File: config.mk
export PLATFORM = asap7
export DESIGN_NAME = uart_rx
export DESIGN_NICKNAME = d
export VERILOG_FILES = /design/src/rtl/uart_pkg.sv /design/src/rtl/uart_sync.sv /design/src/rtl/uart_rx.sv
export SDC_FILE = /design/constraint.sdc
export NUM_CORES = 1
export LEC_CHECK = 0
export ABC_AREA = 1
export BUFFER_PORTS_ARGS = -buffer_cell BUFx3_ASAP7_75t_R
export CAP_MARGIN = 20
export CORE_UTILIZATION = 45
export CORNER = BC
export CTS_BUF_LIST = BUFx8_ASAP7_75t_R
export DETAILED_ROUTE_END_ITERATION = 8
export PLACE_DENSITY = 0.66
export SETUP_SLACK_MARGIN = 30.0
export SLEW_MARGIN = 15
export SYNTH_ARGS = -nofsm -noshare
export SYNTH_HDL_FRONTEND = slang
export SYNTH_SLANG_ARGS = --single-unit
File: constraint.sdc
# times in ps, capacitances in fF
create_clock -name clk -period 570 [get_ports clk]
set_input_delay 114 -clock clk [delete_from_list [all_inputs] [get_ports clk]]
set_output_delay 114 -clock clk [all_outputs]
set_load 3 [all_outputs]
File: src/rtl/uart_pkg.sv
// -----------------------------------------------------------------------------
// uart_pkg
//
// Shared definitions for the UART receive path: receiver FSM state encoding,
// oversampling constants and the debug view of the receiver's internal state.
// Imported by uart_rx and any block that wants to observe its debug port.
// -----------------------------------------------------------------------------
package uart_pkg;

    // Oversampling ratio of the baud tick relative to the bit rate.
    localparam int OVERSAMPLE = 16;
    localparam int TICK_W     = $clog2(OVERSAMPLE);

    // Tick count at which the start bit is re-checked (middle of start bit)
    // and at which data/stop bits are sampled (one full bit later each).
    localparam logic [TICK_W-1:0] MID_SAMPLE  = TICK_W'(7);
    localparam logic [TICK_W-1:0] LAST_SAMPLE = TICK_W'(OVERSAMPLE - 1);

    // Wide enough to count up to 9 data bits.
    localparam int BIT_CNT_W = 4;

    typedef enum logic [2:0] {
        IDLE      = 3'd0,
        START     = 3'd1,
        DATA      = 3'd2,
        STOP      = 3'd3,
        WAIT_IDLE = 3'd4
    } uart_rx_state_t;

    // Observation bundle exported by uart_rx so checkers can follow the FSM.
    typedef struct packed {
        uart_rx_state_t         state;
        logic [TICK_W-1:0]      tick_cnt;
        logic [BIT_CNT_W-1:0]   bit_cnt;
    } uart_rx_dbg_t;

endpackage : uart_pkg

File: src/rtl/uart_sync.sv
// -----------------------------------------------------------------------------
// uart_sync
//
// Multi-stage flip-flop synchronizer for a single asynchronous input.
// The reset level is a parameter so the same block can guard lines that idle
// high (UART rx) or low.
//
// Ports:
//   clk      in   destination clock
//   rst      in   asynchronous, active-high reset
//   async_i  in   asynchronous input
//   sync_o   out  input resampled into the clk domain (STAGES clks of delay)
// -----------------------------------------------------------------------------
module uart_sync #(
    parameter int   STAGES  = 2,
    parameter logic RST_VAL = 1'b1
) (
    input  logic clk,
    input  logic rst,
    input  logic async_i,
    output logic sync_o
);

    logic [STAGES-1:0] sync_q;

    always_ff @(posedge clk or posedge rst) begin
        if (rst) begin
            sync_q <= {STAGES{RST_VAL}};
        end else begin
            sync_q <= {sync_q[STAGES-2:0], async_i};
        end
    end

    assign sync_o = sync_q[STAGES-1];

endmodule : uart_sync

File: src/rtl/uart_rx.sv
// -----------------------------------------------------------------------------
// uart_rx
//
// UART receiver (8N1 by default). The rx line is synchronized, then sampled
// with a 16x baud tick: a falling edge is confirmed at the middle of the start
// bit, each data bit is sampled one bit-time later (LSB first), and the stop
// bit is checked at its middle. Completed bytes go to a one-entry output
// register; framing and overrun errors are single-cycle pulses.
//
// Ports:
//   clk            in   system clock
//   rst            in   asynchronous, active-high reset
//   en             in   receiver enable (same enable as the baud generator)
//   baud_x16_tick  in   one-cycle pulse at 16x the bit rate
//   rx             in   asynchronous serial input, idles high
//   rx_data        out  received byte, LSB = first data bit
//   rx_valid       out  rx_data holds an unconsumed byte
//   rx_ready       in   consumer accepts rx_data
//   frame_err      out  one-cycle pulse: stop bit sampled low
//   overrun_err    out  one-cycle pulse: completed byte dropped, buffer full
//   dbg            out  FSM state and counters for observation
//
// Output handshake: a byte transfers on every clock edge where
// rx_valid && rx_ready. While rx_valid=1 and rx_ready=0, rx_data is held
// unchanged. A new byte may be loaded on the same edge a held byte is
// accepted; in that case rx_valid simply stays high.
// -----------------------------------------------------------------------------
module uart_rx
    import uart_pkg::*;
#(
    parameter int DATA_BITS   = 8,
    parameter int SYNC_STAGES = 2
) (
    input  logic                 clk,
    input  logic                 rst,
    input  logic                 en,
    input  logic                 baud_x16_tick,
    input  logic                 rx,
    output logic [DATA_BITS-1:0] rx_data,
    output logic                 rx_valid,
    input  logic                 rx_ready,
    output logic                 frame_err,
    output logic                 overrun_err,
    output uart_rx_dbg_t         dbg
);

    localparam logic [BIT_CNT_W-1:0] LAST_BIT = BIT_CNT_W'(DATA_BITS - 1);

    logic rx_s;

    uart_sync #(
        .STAGES  (SYNC_STAGES),
        .RST_VAL (1'b1)
    ) u_sync (
        .clk     (clk),
        .rst     (rst),
        .async_i (rx),
        .sync_o  (rx_s)
    );

    uart_rx_state_t         state_q;
    logic [TICK_W-1:0]      tick_cnt_q;
    logic [BIT_CNT_W-1:0]   bit_cnt_q;
    logic [DATA_BITS-1:0]   shift_q;
    logic [DATA_BITS-1:0]   shift_d;
    logic [DATA_BITS-1:0]   rx_data_q;
    logic                   rx_valid_q;
    logic                   frame_err_q;
    logic                   overrun_err_q;

    // Bits arrive LSB first: each new sample enters at the MSB and the word
    // moves right, so after DATA_BITS samples the first bit sits at bit 0.
    always_comb begin
        shift_d = {rx_s, shift_q[DATA_BITS-1:1]};
    end

    always_ff @(posedge clk or posedge rst) begin
        if (rst) begin
            state_q       <= IDLE;
            tick_cnt_q    <= '0;
            bit_cnt_q     <= '0;
            shift_q       <= '0;
            rx_data_q     <= '0;
            rx_valid_q    <= 1'b0;
            frame_err_q   <= 1'b0;
            overrun_err_q <= 1'b0;
        end else begin
            frame_err_q   <= 1'b0;
            overrun_err_q <= 1'b0;

            // Consumer side works regardless of en; a delivery below on the
            // same edge overrides this clear.
            if (rx_valid_q && rx_ready) begin
                rx_valid_q <= 1'b0;
            end

            if (!en) begin
                state_q    <= IDLE;
                tick_cnt_q <= '0;
                bit_cnt_q  <= '0;
            end else if (baud_x16_tick) begin
                case (state_q)
                    IDLE: begin
                        if (!rx_s) begin
                            state_q    <= START;
                            tick_cnt_q <= '0;
                        end
                    end

                    START: begin
                        if (tick_cnt_q == MID_SAMPLE) begin
                            // Line must still be low at mid start bit,
                            // otherwise it was a glitch: silently drop it.
                            if (!rx_s) begin
                                state_q    <= DATA;
                                tick_cnt_q <= '0;
                                bit_cnt_q  <= '0;
                            end else begin
                                state_q <= IDLE;
                            end
                        end else begin
                            tick_cnt_q <= tick_cnt_q + 1'b1;
                        end
                    end

                    DATA: begin
                        // tick_cnt wraps 15->0 here, which also restarts the
                        // count for the next bit (or for the stop bit).
                        tick_cnt_q <= tick_cnt_q + 1'b1;
                        if (tick_cnt_q == LAST_SAMPLE) begin
                            shift_q   <= shift_d;
                            bit_cnt_q <= bit_cnt_q + 1'b1;
                            if (bit_cnt_q == LAST_BIT) begin
                                state_q    <= STOP;
                                tick_cnt_q <= '0;
                            end
                        end
                    end

                    STOP: begin
                        tick_cnt_q <= tick_cnt_q + 1'b1;
                        if (tick_cnt_q == LAST_SAMPLE) begin
                            tick_cnt_q <= '0;
                            if (rx_s) begin
                                // Return to IDLE at mid stop bit so a start
                                // edge right after the stop bit is caught.
                                state_q <= IDLE;
                                if (!rx_valid_q || rx_ready) begin
                                    rx_data_q  <= shift_q;
                                    rx_valid_q <= 1'b1;
                                end else begin
                                    overrun_err_q <= 1'b1;
                                end
                            end else begin
                                frame_err_q <= 1'b1;
                                state_q     <= WAIT_IDLE;
                            end
                        end
                    end

                    WAIT_IDLE: begin
                        // Hold off until the line returns high so a break
                        // does not look like an endless stream of frames.
                        tick_cnt_q <= '0;
                        if (rx_s) begin
                            state_q <= IDLE;
                        end
                    end

                    default: begin
                        state_q    <= IDLE;
                        tick_cnt_q <= '0;
                        bit_cnt_q  <= '0;
                    end
                endcase
            end
        end
    end

    assign rx_data      = rx_data_q;
    assign rx_valid     = rx_valid_q;
    assign frame_err    = frame_err_q;
    assign overrun_err  = overrun_err_q;

    assign dbg.state    = state_q;
    assign dbg.tick_cnt = tick_cnt_q;
    assign dbg.bit_cnt  = bit_cnt_q;

endmodule : uart_rx

Word level (Yosys, flattened, before mapping)
Index checks and enable logic that the tools add are counted.

word-level totals
  logic and storage cells = 79
  register bits after elaboration = 32
  output and inout port bits = 22
  input bits = 6

operators by class
  mux-type cells = 43
  add/subtract/negate cells = 2
  reductions and logical operators = 9
  eq/ne operators = 16

operator list
  cell                                                              count
  4-bit 2-to-1 mux                                                  12
  3-bit 2-to-1 mux                                                  9
  1-bit 2-to-1 mux                                                  18
  3-bit != test (second input constant)                             6
  4-bit case mux with 4 select lines                                1
  3-bit case mux with 5 select lines                                1
  4-bit case mux with 3 select lines                                1
  4-bit by 1-bit adder with 4-bit output (second input constant)    2
  4-bit by 3-bit == test with 1-bit output (second input constant)  2
  7-bit AND reduction                                               1
  3-bit by 2-bit == test with 1-bit output (second input constant)  2
  6-bit AND reduction                                               1
  5-bit AND reduction                                               1
  4-bit == test (second input constant)                             1
  4-bit AND reduction                                               1
  3-bit by 1-bit == test with 1-bit output (second input constant)  1
  3-bit == test (second input constant)                             1
  3-bit logical NOT                                                 1
  3-bit by 2-bit != test with 1-bit output (second input constant)  1
  3-bit OR reduction                                                1
  2-bit 2-to-1 mux                                                  1
  2-bit by 1-bit != test with 1-bit output (second input constant)  1
  2-bit != test (second input constant)                             1
  1-bit logical AND                                                 1
  2 further kinds                                                   2

Depth between registers and ports, before layout
Gate-level depths: netlist of run 1.

  depth in word-level cells = 8
  mapped depth = 10
  mapped depth without buffers = 8

Cells and area by module
Synthesis of run 1 repeated with hierarchy kept, for this count alone.

unflattened totals
  cells, all modules = 230
  area, all modules = 31.391 sq um

modules (own cells, without submodules)
  module     cells an instance  area each (sq um)  times used  seq. area each (sq um)
  uart_rx    224                30.370             1           11.372
  uart_sync  6                  1.021              1           0.758

Worst setup path after synthesis of run 1
Ideal clock, no wire load.

  path kind = input -> register
  start point = input port en
  end point = register shift_q[0]
  cell stages on the path = 8
  required time = 555.3 ps
  setup slack = 323.4 ps
  path buffers = 2
  arrival = 232.0 ps
  setup time = 14.7 ps
  cells stage by stage = BUFx3 -> AND2x2 -> NAND2x2 -> INVx2 -> NAND2x2 -> BUFx6f -> NAND2x1 -> OA21x2

on the way
  longest elaborated chain between the ends = 1

RTL lines
  element                        line            text
  start, declared                uart_rx.sv:36   input logic en,
  4-bit AND reduction (no line)  n/a
  end signal, assigned           uart_rx.sv:131  shift_q <= shift_d;
  end, declared                  uart_rx.sv:64   logic [DATA_BITS-1:0] shift_q;

No other way between the ends.
A chain may end at the register's enable or synchronous reset.

Worst setup path in the final report of run 1
  start point = register state_q[1]
  end point = output port dbg[9] (netlist name)

RTL lines
  element                 line            text
  start, declared         uart_rx.sv:61   uart_rx_state_t state_q;
  start signal, assigned  uart_rx.sv:79   state_q <= IDLE;
  start signal, assigned  uart_rx.sv:98   state_q <= IDLE;
  start signal, assigned  uart_rx.sv:105  state_q <= START;
  end, declared           uart_rx.sv:44   output uart_rx_dbg_t dbg

No word-level cell between the ends.

==> results of run 1 <==
[cells in the mapped netlist]
cell type,n
AND3x1,5
OAI21x1,20
OA21x2,8
XNOR2x2,1
AO21x1,11
AOI22x1,1
DFFASRHQNx1,32
INVx1,36
NAND2x1,28
CKINVDCx16,1
AOI21x1,7
AO21x2,1
NOR3x1,1
INVx8,1
BUFx3,2
INVx3,2
NAND3x1,18
BUFx2,1
NOR2x2,6
AND2x2,4
INVx2,5
INVx4,1
NAND2x2,14
BUFx12f,1
XOR2x2,2
AO22x1,1
TIEHIx1,1
NOR2x1,13
BUFx6f,3
[sequential cells by signal, indices dropped and copies added (netlist names)]
| signal | flops |
|---|---|
| state_q | 3 |
| tick_cnt_q | 4 |
| u_sync.sync_q | 2 |
| frame_err | 1 |
| shift_q | 8 |
| overrun_err | 1 |
| rx_valid | 1 |
| bit_cnt_q | 4 |
| rx_data | 8 |
[power groups by stage]
stage	registers, mW	clock network [mW]	logic (mW)
floorplan	0.0808	0	0.108
global placement	0.0893	0	0.117
detailed placement	0.0894	0	0.117
CTS	0.0880	0.0772	0.117
global route	0.0884	0.0794	0.122
finish	0.0879	0.0754	0.117
[worst max path at each step]
stage,startpoint,end,slack [ps],cells past startpoint
after floorplan,en,shift_q[0]$_DFFE_PP0P_,323,8
after global placement,en,rx_data[4]$_DFFE_PP0P_,311,6
after detailed placement,en,rx_data[3]$_DFFE_PP0P_,310,6
after CTS,state_q[1]$_DFFE_PP0P_,dbg[9],296,2
after global routing,state_q[1]$_DFFE_PP0P_,dbg[9],291,2
final,state_q[1]$_DFFE_PP0P_,dbg[9],296,2
[cell families (layout without fill, tap and decap cells)]
group | after synthesis | after routing | synth area share
AOI/OAI and AO/OA | 49 | 49 | 0.166
buffers and inverters | 53 | 81 | 0.114
other | 1 | 32 | 0.00137
xor gates and xnor gates | 3 | 3 | 0.0151
and+or+nand+nor | 89 | 89 | 0.324
DFF | 32 | 32 | 0.380
[routing by layer]
metal	up-vias	global-route usage	routed length, um
M1	785	-	-
M2	1104	0.132	203
M3	54	0.116	255
M4	24	0.0188	26
M5	0	0.0211	16
M6	0	0	0
M7	-	0	0
[worst max-delay path, stage by stage (launching register included)]
cell         delay (ps)
DFFASRHQNx1          85
CKINVDCx16           16
BUFx3                18
[cell type report]
cell class	count	share of cell area
Clock inverter	3	0.00583
Tap cell	60	0.0466
Tie cell	32	0.0373
Timing Repair Buffer	27	0.0629
Inverter	46	0.0715
Sequential cell	32	0.323
Multi-Input combinational cell	141	0.430
Clock buffer	5	0.0233
==> results.txt, run 1 <==
----------------------------------------------------
[Clocking]
  Number of setup buffers added after CTS ... 0
  Clock Pin Slew Worst Setup and Hold Paths ... 11 ps
  CTS tree ... done
  Resized Gates After CTS ... 0
  Total number of H-tree levels ... 2
  TritonCTS Sinks ... 32
  Clock network latency to the later pin of the worst-skew pair ... about 36 ps
  Hold_buf cts ... 0
  Number of clock buffers inserted by TritonCTS ... 5
  Maximum root-to-sink buffer count ... 2
  Root Buffer ... BUFx8

[Logic synthesis]
  Top area cells in the synthesized netlist ... DFFASRHQNx1, NAND3x1, NAND2x1
  Sequential element share of the synthesized area ... 0.380
  Area fraction of the dominant cell type after synthesis ... 0.380
  Largest area contributor in the synthesized netlist ... DFFASRHQNx1
  Post-synthesis area per instance ... about 0.14 um^2
  Instance count of the mapped netlist ... between 200 and 250
  Number of distinct library cells after synthesis ... 29
  Register bit count reported by yosys ... 32
  Synthesis Warnings ... 1
  Netlist area before placement ... ~32 um^2

[Placed design]
  Final weighted congestion in routability-driven placement ... 0.551
  Worst-case setup slack after placement ... 310 ps
  Number of cells after detailed placement ... roughly 340
  HPWL Detailed ... between 300 and 400 um
  Placed cell areas ... ~36 um^2
  Number of input and output port buffers inserted ... 27

[Worst setup path]
  Nature of the critical path startpoint ... register
  Arrival @ worst endpoint ... roughly 160 ps
  Critical path endpoint category ... output port
  Worst R2R Start ... state_q[2]$_DFFE_PP0P_
  Setup slack, reg-to-reg ... roughly 340 ps
  Worst reg-to-reg path cell count ... 8
  Type of the worst setup path ... register to output port
  Endpoint required time on the critical path ... 456 ps
  Largest fanout on the critical path ... 6
  R2r endpoint ... rx_data[6]$_DFFE_PP0P_

[STA]
  Setup TNS ... 0 ps
  Worst clock skew on the final layout ... roughly 1.6 ps
  Worst rel slew slack ... 0.345
  RSZ-0062 raised after global routing ... no
  Final setup violation count ... 0
  Number of hold-slack violations in the final timing report ... 0
  Final clock period utilization by the worst path ... 0.481
  Setup slack of the critical path after layout ... roughly 300 ps
  Max-slew violations ... 0
  Transition time of the tightest slew-check pin ... 210 ps
  Worst hold slack ... about 32 ps
  Final critical path time including I/O delays and setup ... approximately 270 ps
  Maximum achievable frequency ... roughly 3600 MHz

[Pwr]
  Sum of internal, switching and leakage power ... 280 uW
  Highest ir drop seen on vdd ... 1.95 mV
  Cell Int Power ... between 150 and 200 uW
  Leakage power ... about 22 nW
  Combinational Power Share ... 0.418
  Switching part of the total power ... 0.438
  Sequential Power Share ... 0.313
  P_sw ... around 120 uW
  Pwr dens ... around 7500 nW/um^2
  Fraction of power consumed by the clock network ... 0.269

[Floorplanning]
  Core Footprint ... a little under 70 um^2
  Die height ... 10.4 um
  Total I/O pin count ... 28
  Effective utilization at floorplan ... 0.471
  Die area ... about 110 um^2
  Chip width ... 10.4 um
  Placement row count ... 30

[Global route]
  Aggregate global-route resource usage ... 0.0590
  First-pass GRT wire length ... 835 um
  Remaining global-route overflow ... 0
  Vias in the first global route ... 1,896
  Pin count of the biggest net entering global routing ... 33

[Drt]
  Via count normalized by instance count ... between 5 and 6
  Total vias in the final route ... ~2.0k
  DRT Pass-1 Iters ... 3
  Number of DRC markers in iteration 0 ... 45
  Average detailed-routed wire length per instance ... around 1.5 um
  Number of routed nets with antenna violations ... 0
  Number of design rule violations left after detail routing ... 0
  Routed wire length ... 502 um

[Finish]
  Storage element area ... approximately 12 um^2
  Number of inserted filler cells in the final layout ... 403
  Core occupancy in the finished layout ... 0.554
  Area Overhead vs Synth ... 17.6%
  Most used cells in the layout excluding fill and tap cells ... INVx1, DFFASRHQNx1, TIEHIx1, NAND2x1, BUFx3
  Number of non-filler instances in the completed layout ... 346
  Share of post-route cells with drive strength above 1 ... 0.283
  Ant diodes ... 0
  Leading cell type in the layout, fill and taps excluded ... INVx1
  Final net count ... a little under 300
  Final cell area excluding filler cells ... around 38 um^2
  Multi-input gate area in the final layout ... ~16 um^2

[Worst hold path]
  Hold Crit Start ... u_sync.sync_q[0]$_DFF_PP1_
  End point of the most critical hold path ... u_sync.sync_q[1]$_DFF_PP1_
  Worst Hold Path Cells ... 1
  Worst Hold Class ... register to register

[Outcome]
  Status ... finished, final reports clean

[Flow run]
  Max capacitance violation total ... 0

----------------------------------------------------
Power figures use the tool's default switching activity.
==> inputs of run 2 (changes only) <==
- clock period: 570 -> 260 ps (I/O delays scaled with it)
==> results.txt, run 2 (synthesized netlist as in run 1, its figures left out) <==
----------------------------------------------------
[STA]
  Setup slack of the critical path after layout ... 49.5 ps (-246 ps)
  Worst clock skew on the final layout ... 1.70 ps (+0.141 ps)
  Worst rel slew slack ... 0.628 (+0.283)
  Maximum achievable frequency ... roughly 4800 MHz
  Max-slew violations ... 0 (unchanged)
  Transition time of the tightest slew-check pin ... 119 ps (-90.7 ps)
  Final setup violation count ... 0 (unchanged)
  Final clock period utilization by the worst path ... 0.810
  RSZ-0062 raised after global routing ... no
  Setup TNS ... 0 ps (unchanged)
  Number of hold-slack violations in the final timing report ... 0 (unchanged)
  Final critical path time including I/O delays and setup ... 211 ps

[Drt]
  Number of DRC markers in iteration 0 ... 33 (-27%)
  Number of design rule violations left after detail routing ... 0 (unchanged)
  Number of routed nets with antenna violations ... 0 (unchanged)
  Via count normalized by instance count ... 5.77 (+1.6%)
  Total vias in the final route ... 2,015 (+2.4%)
  M3 routed WL ... 250 um (-2.0%)
  DRT Pass-1 Iters ... 2 (-1)
  Average detailed-routed wire length per instance ... 1.49 um (+2.7%)
  Routed wire length ... 520 um (+3.6%)
  Wire length on M2 ... 215 um (+5.9%)
  M4 wire length ... 37 um (+42%)

[Finish]
  Ant diodes ... 0 (unchanged)
  Final net count ... 294 (+1.0%)
  Most used cells in the layout excluding fill and tap cells ... INVx1, DFFASRHQNx1, TIEHIx1, BUFx3, NAND2x1
  Multi-input gate area in the final layout ... 16.1 um^2 (unchanged)
  Share of post-route cells with drive strength above 1 ... 0.291 (+0.00744)
  Number of inserted filler cells in the final layout ... 419 (+4.0%)
  Leading cell type in the layout, fill and taps excluded ... INVx1
  Area Overhead vs Synth ... 18.4%
  Storage element area ... 12.1 um^2 (unchanged)

[Clocking]
  TritonCTS Sinks ... 32 (unchanged)
  Total number of H-tree levels ... 2 (unchanged)
  Clock network latency to the later pin of the worst-skew pair ... 36 ps (about the same)
  Maximum root-to-sink buffer count ... 2 (unchanged)
  Resized Gates After CTS ... 0 (unchanged)
  Clock Pin Slew Worst Setup and Hold Paths ... 11 ps (about the same)
  CTS tree ... done
  Root Buffer ... BUFx8
  Number of setup buffers added after CTS ... 0 (unchanged)
  Hold_buf cts ... 0 (unchanged)
  Number of clock buffers inserted by TritonCTS ... 5 (unchanged)

[Worst hold path]
  Worst Hold Class ... input pin to register
  Worst Hold Path Cells ... 1 (unchanged)

[Placed design]
  Worst-case setup slack after placement ... 54.8 ps (-255 ps)
  HPWL Detailed ... 399 um (+4.0%)
  Number of input and output port buffers inserted ... 27 (unchanged)
  Final weighted congestion in routability-driven placement ... 0.545 (-1.1%)

[Floorplanning]
  Placement row count ... 30 (unchanged)
  Die area ... 109 um^2 (unchanged)
  Effective utilization at floorplan ... 0.471 (unchanged)
  Die height ... 10.4 um (unchanged)
  Core Footprint ... 67.8 um^2 (unchanged)
  Total I/O pin count ... 28 (unchanged)
  Chip width ... 10.4 um (unchanged)

[Global route]
  Remaining global-route overflow ... 0 (unchanged)
  Pin count of the biggest net entering global routing ... 19 (-42%)
  Aggregate global-route resource usage ... 0.0616 (+0.00261)
  First-pass GRT wire length ... 864 um (+3.5%)
  Vias in the first global route ... 1,879 (-0.90%)

[Pwr]
  Pwr dens ... 16,300 nW/um^2 (+120%)
  Cell Int Power ... 343 uW (+120%)
  Highest ir drop seen on vdd ... 5.63 mV (+190%)
  P_sw ... 272 uW (+120%)
  Combinational Power Share ... 0.442 (+0.024)
  Switching part of the total power ... 0.442 (+0.00419)
  Leakage power ... 22.7 nW (+1.5%)
  Sequential Power Share ... 0.287 (-0.026)
  Fraction of power consumed by the clock network ... 0.271 (+0.002)

[Worst setup path]
  Endpoint required time on the critical path ... 282 ps (-174 ps)
  Critical path endpoint category ... register
  Worst reg-to-reg path cell count ... 8 (unchanged)
  Worst Path Buf+Inv ... 2 (unchanged)
  CP delay by family, top ... simple AND/OR/NAND/NOR gates
  Type of the worst setup path ... register to register
  Setup slack, reg-to-reg ... 49 ps (-290 ps)
  Stages on worst setup path ... 8 (+6)
  Maximum single-stage delay on the critical path ... 59 ps (-26 ps)
  Series of cell instances along the critical path ... INVx8 -> NOR2x2 -> NAND2x2 -> INVx4 -> NAND2x2 -> NOR2x2 -> AO21x1 -> NAND2x2
  Cell mode on critical path ... NAND2x2
  Nature of the critical path startpoint ... register
  Critical-path cell with the highest stage delay ... DFFASRHQNx1
  Arrival @ worst endpoint ... 232 ps (+72 ps)
  Largest fanout on the critical path ... 18 (+12)

[Flow run]
  Max capacitance violation total ... 0 (unchanged)

[Outcome]
  Status ... finished, final reports clean

----------------------------------------------------
-- run 2: area by class of cell --
type	instances	share of cell area
Clock buffer	5	0.0231
Clock inverter	3	0.00578
Inverter	46	0.0710
Multi-Input combinational cell	141	0.427
Sequential cell	32	0.321
Tap cell	60	0.0463
Tie cell	32	0.0370
Timing Repair Buffer	30	0.0694
-- run 2: power groups by stage --
stage	clock (mW)	combinational, mW	sequential, mW
2_1_floorplan	0	0.236	0.177
3_3_place_gp	0	0.272	0.180
3_5_place_dp	0	0.272	0.180
4_1_cts	0.170	0.272	0.177
5_1_grt	0.175	0.283	0.178
6_report	0.167	0.272	0.177
-- run 2: final timing paths --
path / startpoint / endpoint
setup reg to reg: state_q[2]$_DFFE_PP0P_ / rx_data[4]$_DFFE_PP0P_
setup / recovery: state_q[2]$_DFFE_PP0P_ / rx_data[4]$_DFFE_PP0P_
hold / removal: rx / u_sync.sync_q[0]$_DFF_PP1_
hold reg to reg: u_sync.sync_q[0]$_DFF_PP1_ / u_sync.sync_q[1]$_DFF_PP1_
max in group asynchronous: rst / tick_cnt_q[3]$_DFFE_PP0P_
min in group asynchronous: rst / shift_q[0]$_DFFE_PP0P_
-- run 2: stage by stage --
stage	instances	total power, mW	util	hold slack (ps)	cell area (um^2)
2_1_floorplan	258	0.413	-	30.8	33.3
6_report	349	0.615	0.558	13.6	37.8
3_3_place_gp	341	0.452	0.542	31.0	36.7
4_1_cts	349	0.619	0.558	13.3	37.8
5_1_grt	349	0.636	0.558	12.7	37.8
3_5_place_dp	341	0.452	0.542	31.6	36.7
-- run 2: per-layer routing --
layer / global-route usage / part of all wire / vias to the layer above
M1: - / - / 791
M2: 0.142 / 0.41 / 1106
M3: 0.116 / 0.48 / 96
M4: 0.0203 / 0.071 / 22
M5: 0.0227 / 0.033 / 0
M6: 0 / 0 / 0
M7: 0 / 0 / -
==> inputs of run 3 (changes only) <==
- PLACE_DENSITY: 0.66 -> 0.68
- clock period: 260 -> 185 ps (I/O delays scaled with it)
==> results.txt, run 3 (synthesized netlist as in run 1, its figures left out) <==
----------------------------------------------------
[Clocking]
  CTS tree ... done
  Root Buffer ... BUFx8
  Number of clock buffers inserted by TritonCTS ... 5 (unchanged)
  Total number of H-tree levels ... 2 (unchanged)
  Clock network latency to the later pin of the worst-skew pair ... 36 ps (about the same)
  Maximum root-to-sink buffer count ... 2 (unchanged)
  Clock Pin Slew Worst Setup and Hold Paths ... 11 ps (about the same)
  TritonCTS Sinks ... 32 (unchanged)

[Pwr]
  Switching part of the total power ... 0.406 (-0.0360)
  Sequential Power Share ... 0.230 (-0.057)
  Leakage power ... 31.5 nW (+39%)
  Combinational Power Share ... 0.532 (+0.090)
  Sum of internal, switching and leakage power ... 1.05 mW (+71%)
  Highest ir drop seen on vdd ... 6.02 mV (+7.1%)
  Fraction of power consumed by the clock network ... 0.238 (-0.033)
  P_sw ... 427 uW (+57%)
  Cell Int Power ... 624 uW (+82%)
  Pwr dens ... 23,400 nW/um^2 (+44%)

[Worst setup path]
  Endpoint required time on the critical path ... 208 ps (-74 ps)
  Arrival @ worst endpoint ... 200 ps (-32 ps)
  Type of the worst setup path ... register to register
  Largest fanout on the critical path ... 8 (-10)
  Series of cell instances along the critical path ... NOR2x2 -> NAND2x2 -> NOR2x2 -> NAND2x2 -> INVx2 -> NAND2x2 -> BUFx6f -> NAND2x1 -> OA21x2
  Critical path endpoint category ... register
  Worst reg-to-reg path cell count ... 9 (+1)
  Critical-path cell with the highest stage delay ... DFFASRHQNx1
  Worst setup startpoint ... tick_cnt_q[1]$_DFFE_PP0P_
  Maximum single-stage delay on the critical path ... 52 ps (-7 ps)
  Worst R2R Start ... tick_cnt_q[1]$_DFFE_PP0P_
  Nature of the critical path startpoint ... register
  Cell mode on critical path ... NAND2x2

[Finish]
  Final net count ... 346 (+18%)
  Core occupancy in the finished layout ... 0.661 (+0.103)
  Area Overhead vs Synth ... 40.4%
  Most used cells in the layout excluding fill and tap cells ... BUFx3, DFFASRHQNx1, TIEHIx1, INVx1, NAND2x1
  Final cell area excluding filler cells ... 44.8 um^2 (+19%)
  Ant diodes ... 0 (unchanged)
  Number of inserted filler cells in the final layout ... 358 (-15%)
  Share of post-route cells with drive strength above 1 ... 0.457 (+0.167)
  Leading cell type in the layout, fill and taps excluded ... BUFx3

[STA]
  Transition time of the tightest slew-check pin ... 65.1 ps (-53.9 ps)
  Max-slew violations ... 0 (unchanged)
  Number of hold-slack violations in the final timing report ... 0 (unchanged)
  Maximum achievable frequency ... 5630 MHz (+19%)
  RSZ-0062 raised after global routing ... yes
  Setup slack of the critical path after layout ... 7.54 ps (-41.9 ps)
  Worst rel slew slack ... 0.797 (+0.168)
  Final critical path time including I/O delays and setup ... 177 ps (-33.1 ps)
  Final clock period utilization by the worst path ... 0.959 (+0.150)
  Worst clock skew on the final layout ... 1.81 ps (+0.106 ps)
  Final setup violation count ... 0 (unchanged)

[Worst hold path]
  Worst Hold Class ... input pin to asynchronous set/reset pin

[Drt]
  DRT Pass-1 Iters ... 2 (unchanged)
  M4 wire length ... 38 um (+2.7%)
  Number of routed nets with antenna violations ... 0 (unchanged)
  M3 routed WL ... 280 um (+12%)
  Total vias in the final route ... 2,251 (+12%)
  Wire length on M2 ... 230 um (+7.0%)
  Number of DRC markers in iteration 0 ... 33 (unchanged)
  Routed wire length ... 568 um (+9.2%)
  Average detailed-routed wire length per instance ... 1.42 um (-4.9%)
  Number of design rule violations left after detail routing ... 0 (unchanged)
  Via count normalized by instance count ... 5.61 (-2.8%)

[Placed design]
  Worst-case setup slack after placement ... 1.90 ps (-52.9 ps)
  Final weighted congestion in routability-driven placement ... 0.547 (+0.48%)
  Number of input and output port buffers inserted ... 27 (unchanged)
  Placed cell areas ... 38.8 um^2 (+5.7%)
  HPWL Detailed ... 412 um (+3.2%)

[Global route]
  Pin count of the biggest net entering global routing ... 26 (+7)
  Remaining global-route overflow ... 0 (unchanged)
  Vias in the first global route ... 2,119 (+13%)
  First-pass GRT wire length ... 973 um (+13%)
  Aggregate global-route resource usage ... 0.0687 (+0.00712)

[Flow run]
  Max capacitance violation total ... 0 (unchanged)

[Floorplanning]
  Chip width ... 10.4 um (unchanged)
  Effective utilization at floorplan ... 0.471 (unchanged)
  Die height ... 10.4 um (unchanged)
  Core Footprint ... 67.8 um^2 (unchanged)
  Total I/O pin count ... 28 (unchanged)
  Die area ... 109 um^2 (unchanged)
  Placement row count ... 30 (unchanged)

[Outcome]
  Status ... finished, final reports clean

----------------------------------------------------
-- run 3: worst paths after layout --
path,end,slack [ps]
worst min-delay path,shift_q[6]$_DFFE_PP0P_,10
min in group clk,u_sync.sync_q[0]$_DFF_PP1_,11
max in group asynchronous,rx_data[4]$_DFFE_PP0P_,118
worst max-delay path,shift_q[5]$_DFFE_PP0P_,8
worst max register to register,shift_q[5]$_DFFE_PP0P_,8
worst min register to register,u_sync.sync_q[1]$_DFF_PP1_,31
-- run 3: metrics by stage --
stage / hold WS (ps) / instances / setup TNS (ps)
finish: 9.55 / 401 / 0
global route: 10.1 / 401 / 0
CTS: 10.1 / 394 / 0
detailed placement: 31.3 / 362 / 0
global placement: 31.0 / 362 / 0
floorplan: 27.0 / 258 / -21.8
-- run 3: critical path: cells and delay by family, from the launching register on --
family	cells	cell delay (ps)
simple gates	6	64
flops	1	52
buf+inv	2	28
compound gates	1	17
-- run 3: timing repair --
item | 4_1_cts | 5_1_grt
hold endpoints to repair | 1 | 0
cloned | 1 | 0
hold buffers | 1 | 0
resized for setup | 34 | 10
setup endpoints to repair | 40 | 39
setup buffers | 22 | 7
pin swaps | 16 | 22
-- run 3: per-layer routing --
| layer | track usage | part of all wire |
|---|---|---|
| M3 | 0.136 | 0.49 |
| M2 | 0.158 | 0.40 |
| M6 | 0 | 0 |
| M7 | 0 | 0 |
| M5 | 0.0227 | 0.033 |
| M4 | 0.0192 | 0.067 |
-- run 3: final cells by class --
| class | count | area [um^2] | area share |
|---|---|---|---|
| multi-input cells | 142 | 17.5 | 0.390 |
| flip-flops and latches | 32 | 12.1 | 0.271 |
| repair buffers | 81 | 8.06 | 0.180 |
| inverters | 46 | 2.83 | 0.0631 |
| well taps | 60 | 1.75 | 0.0390 |
| tie cells | 32 | 1.40 | 0.0312 |
| clock buffers | 6 | 1.05 | 0.0234 |
| clock inverters | 2 | 0.131 | 0.00293 |
-- run 3: power groups by stage --
stage          clock [mW]  sequential [mW]  combinational (mW)
3_5_place_dp            0            0.248               0.433
4_1_cts             0.252            0.242               0.516
3_3_place_gp            0            0.248               0.432
6_report            0.250            0.242               0.559
2_1_floorplan           0            0.249               0.332
5_1_grt             0.260            0.243               0.583
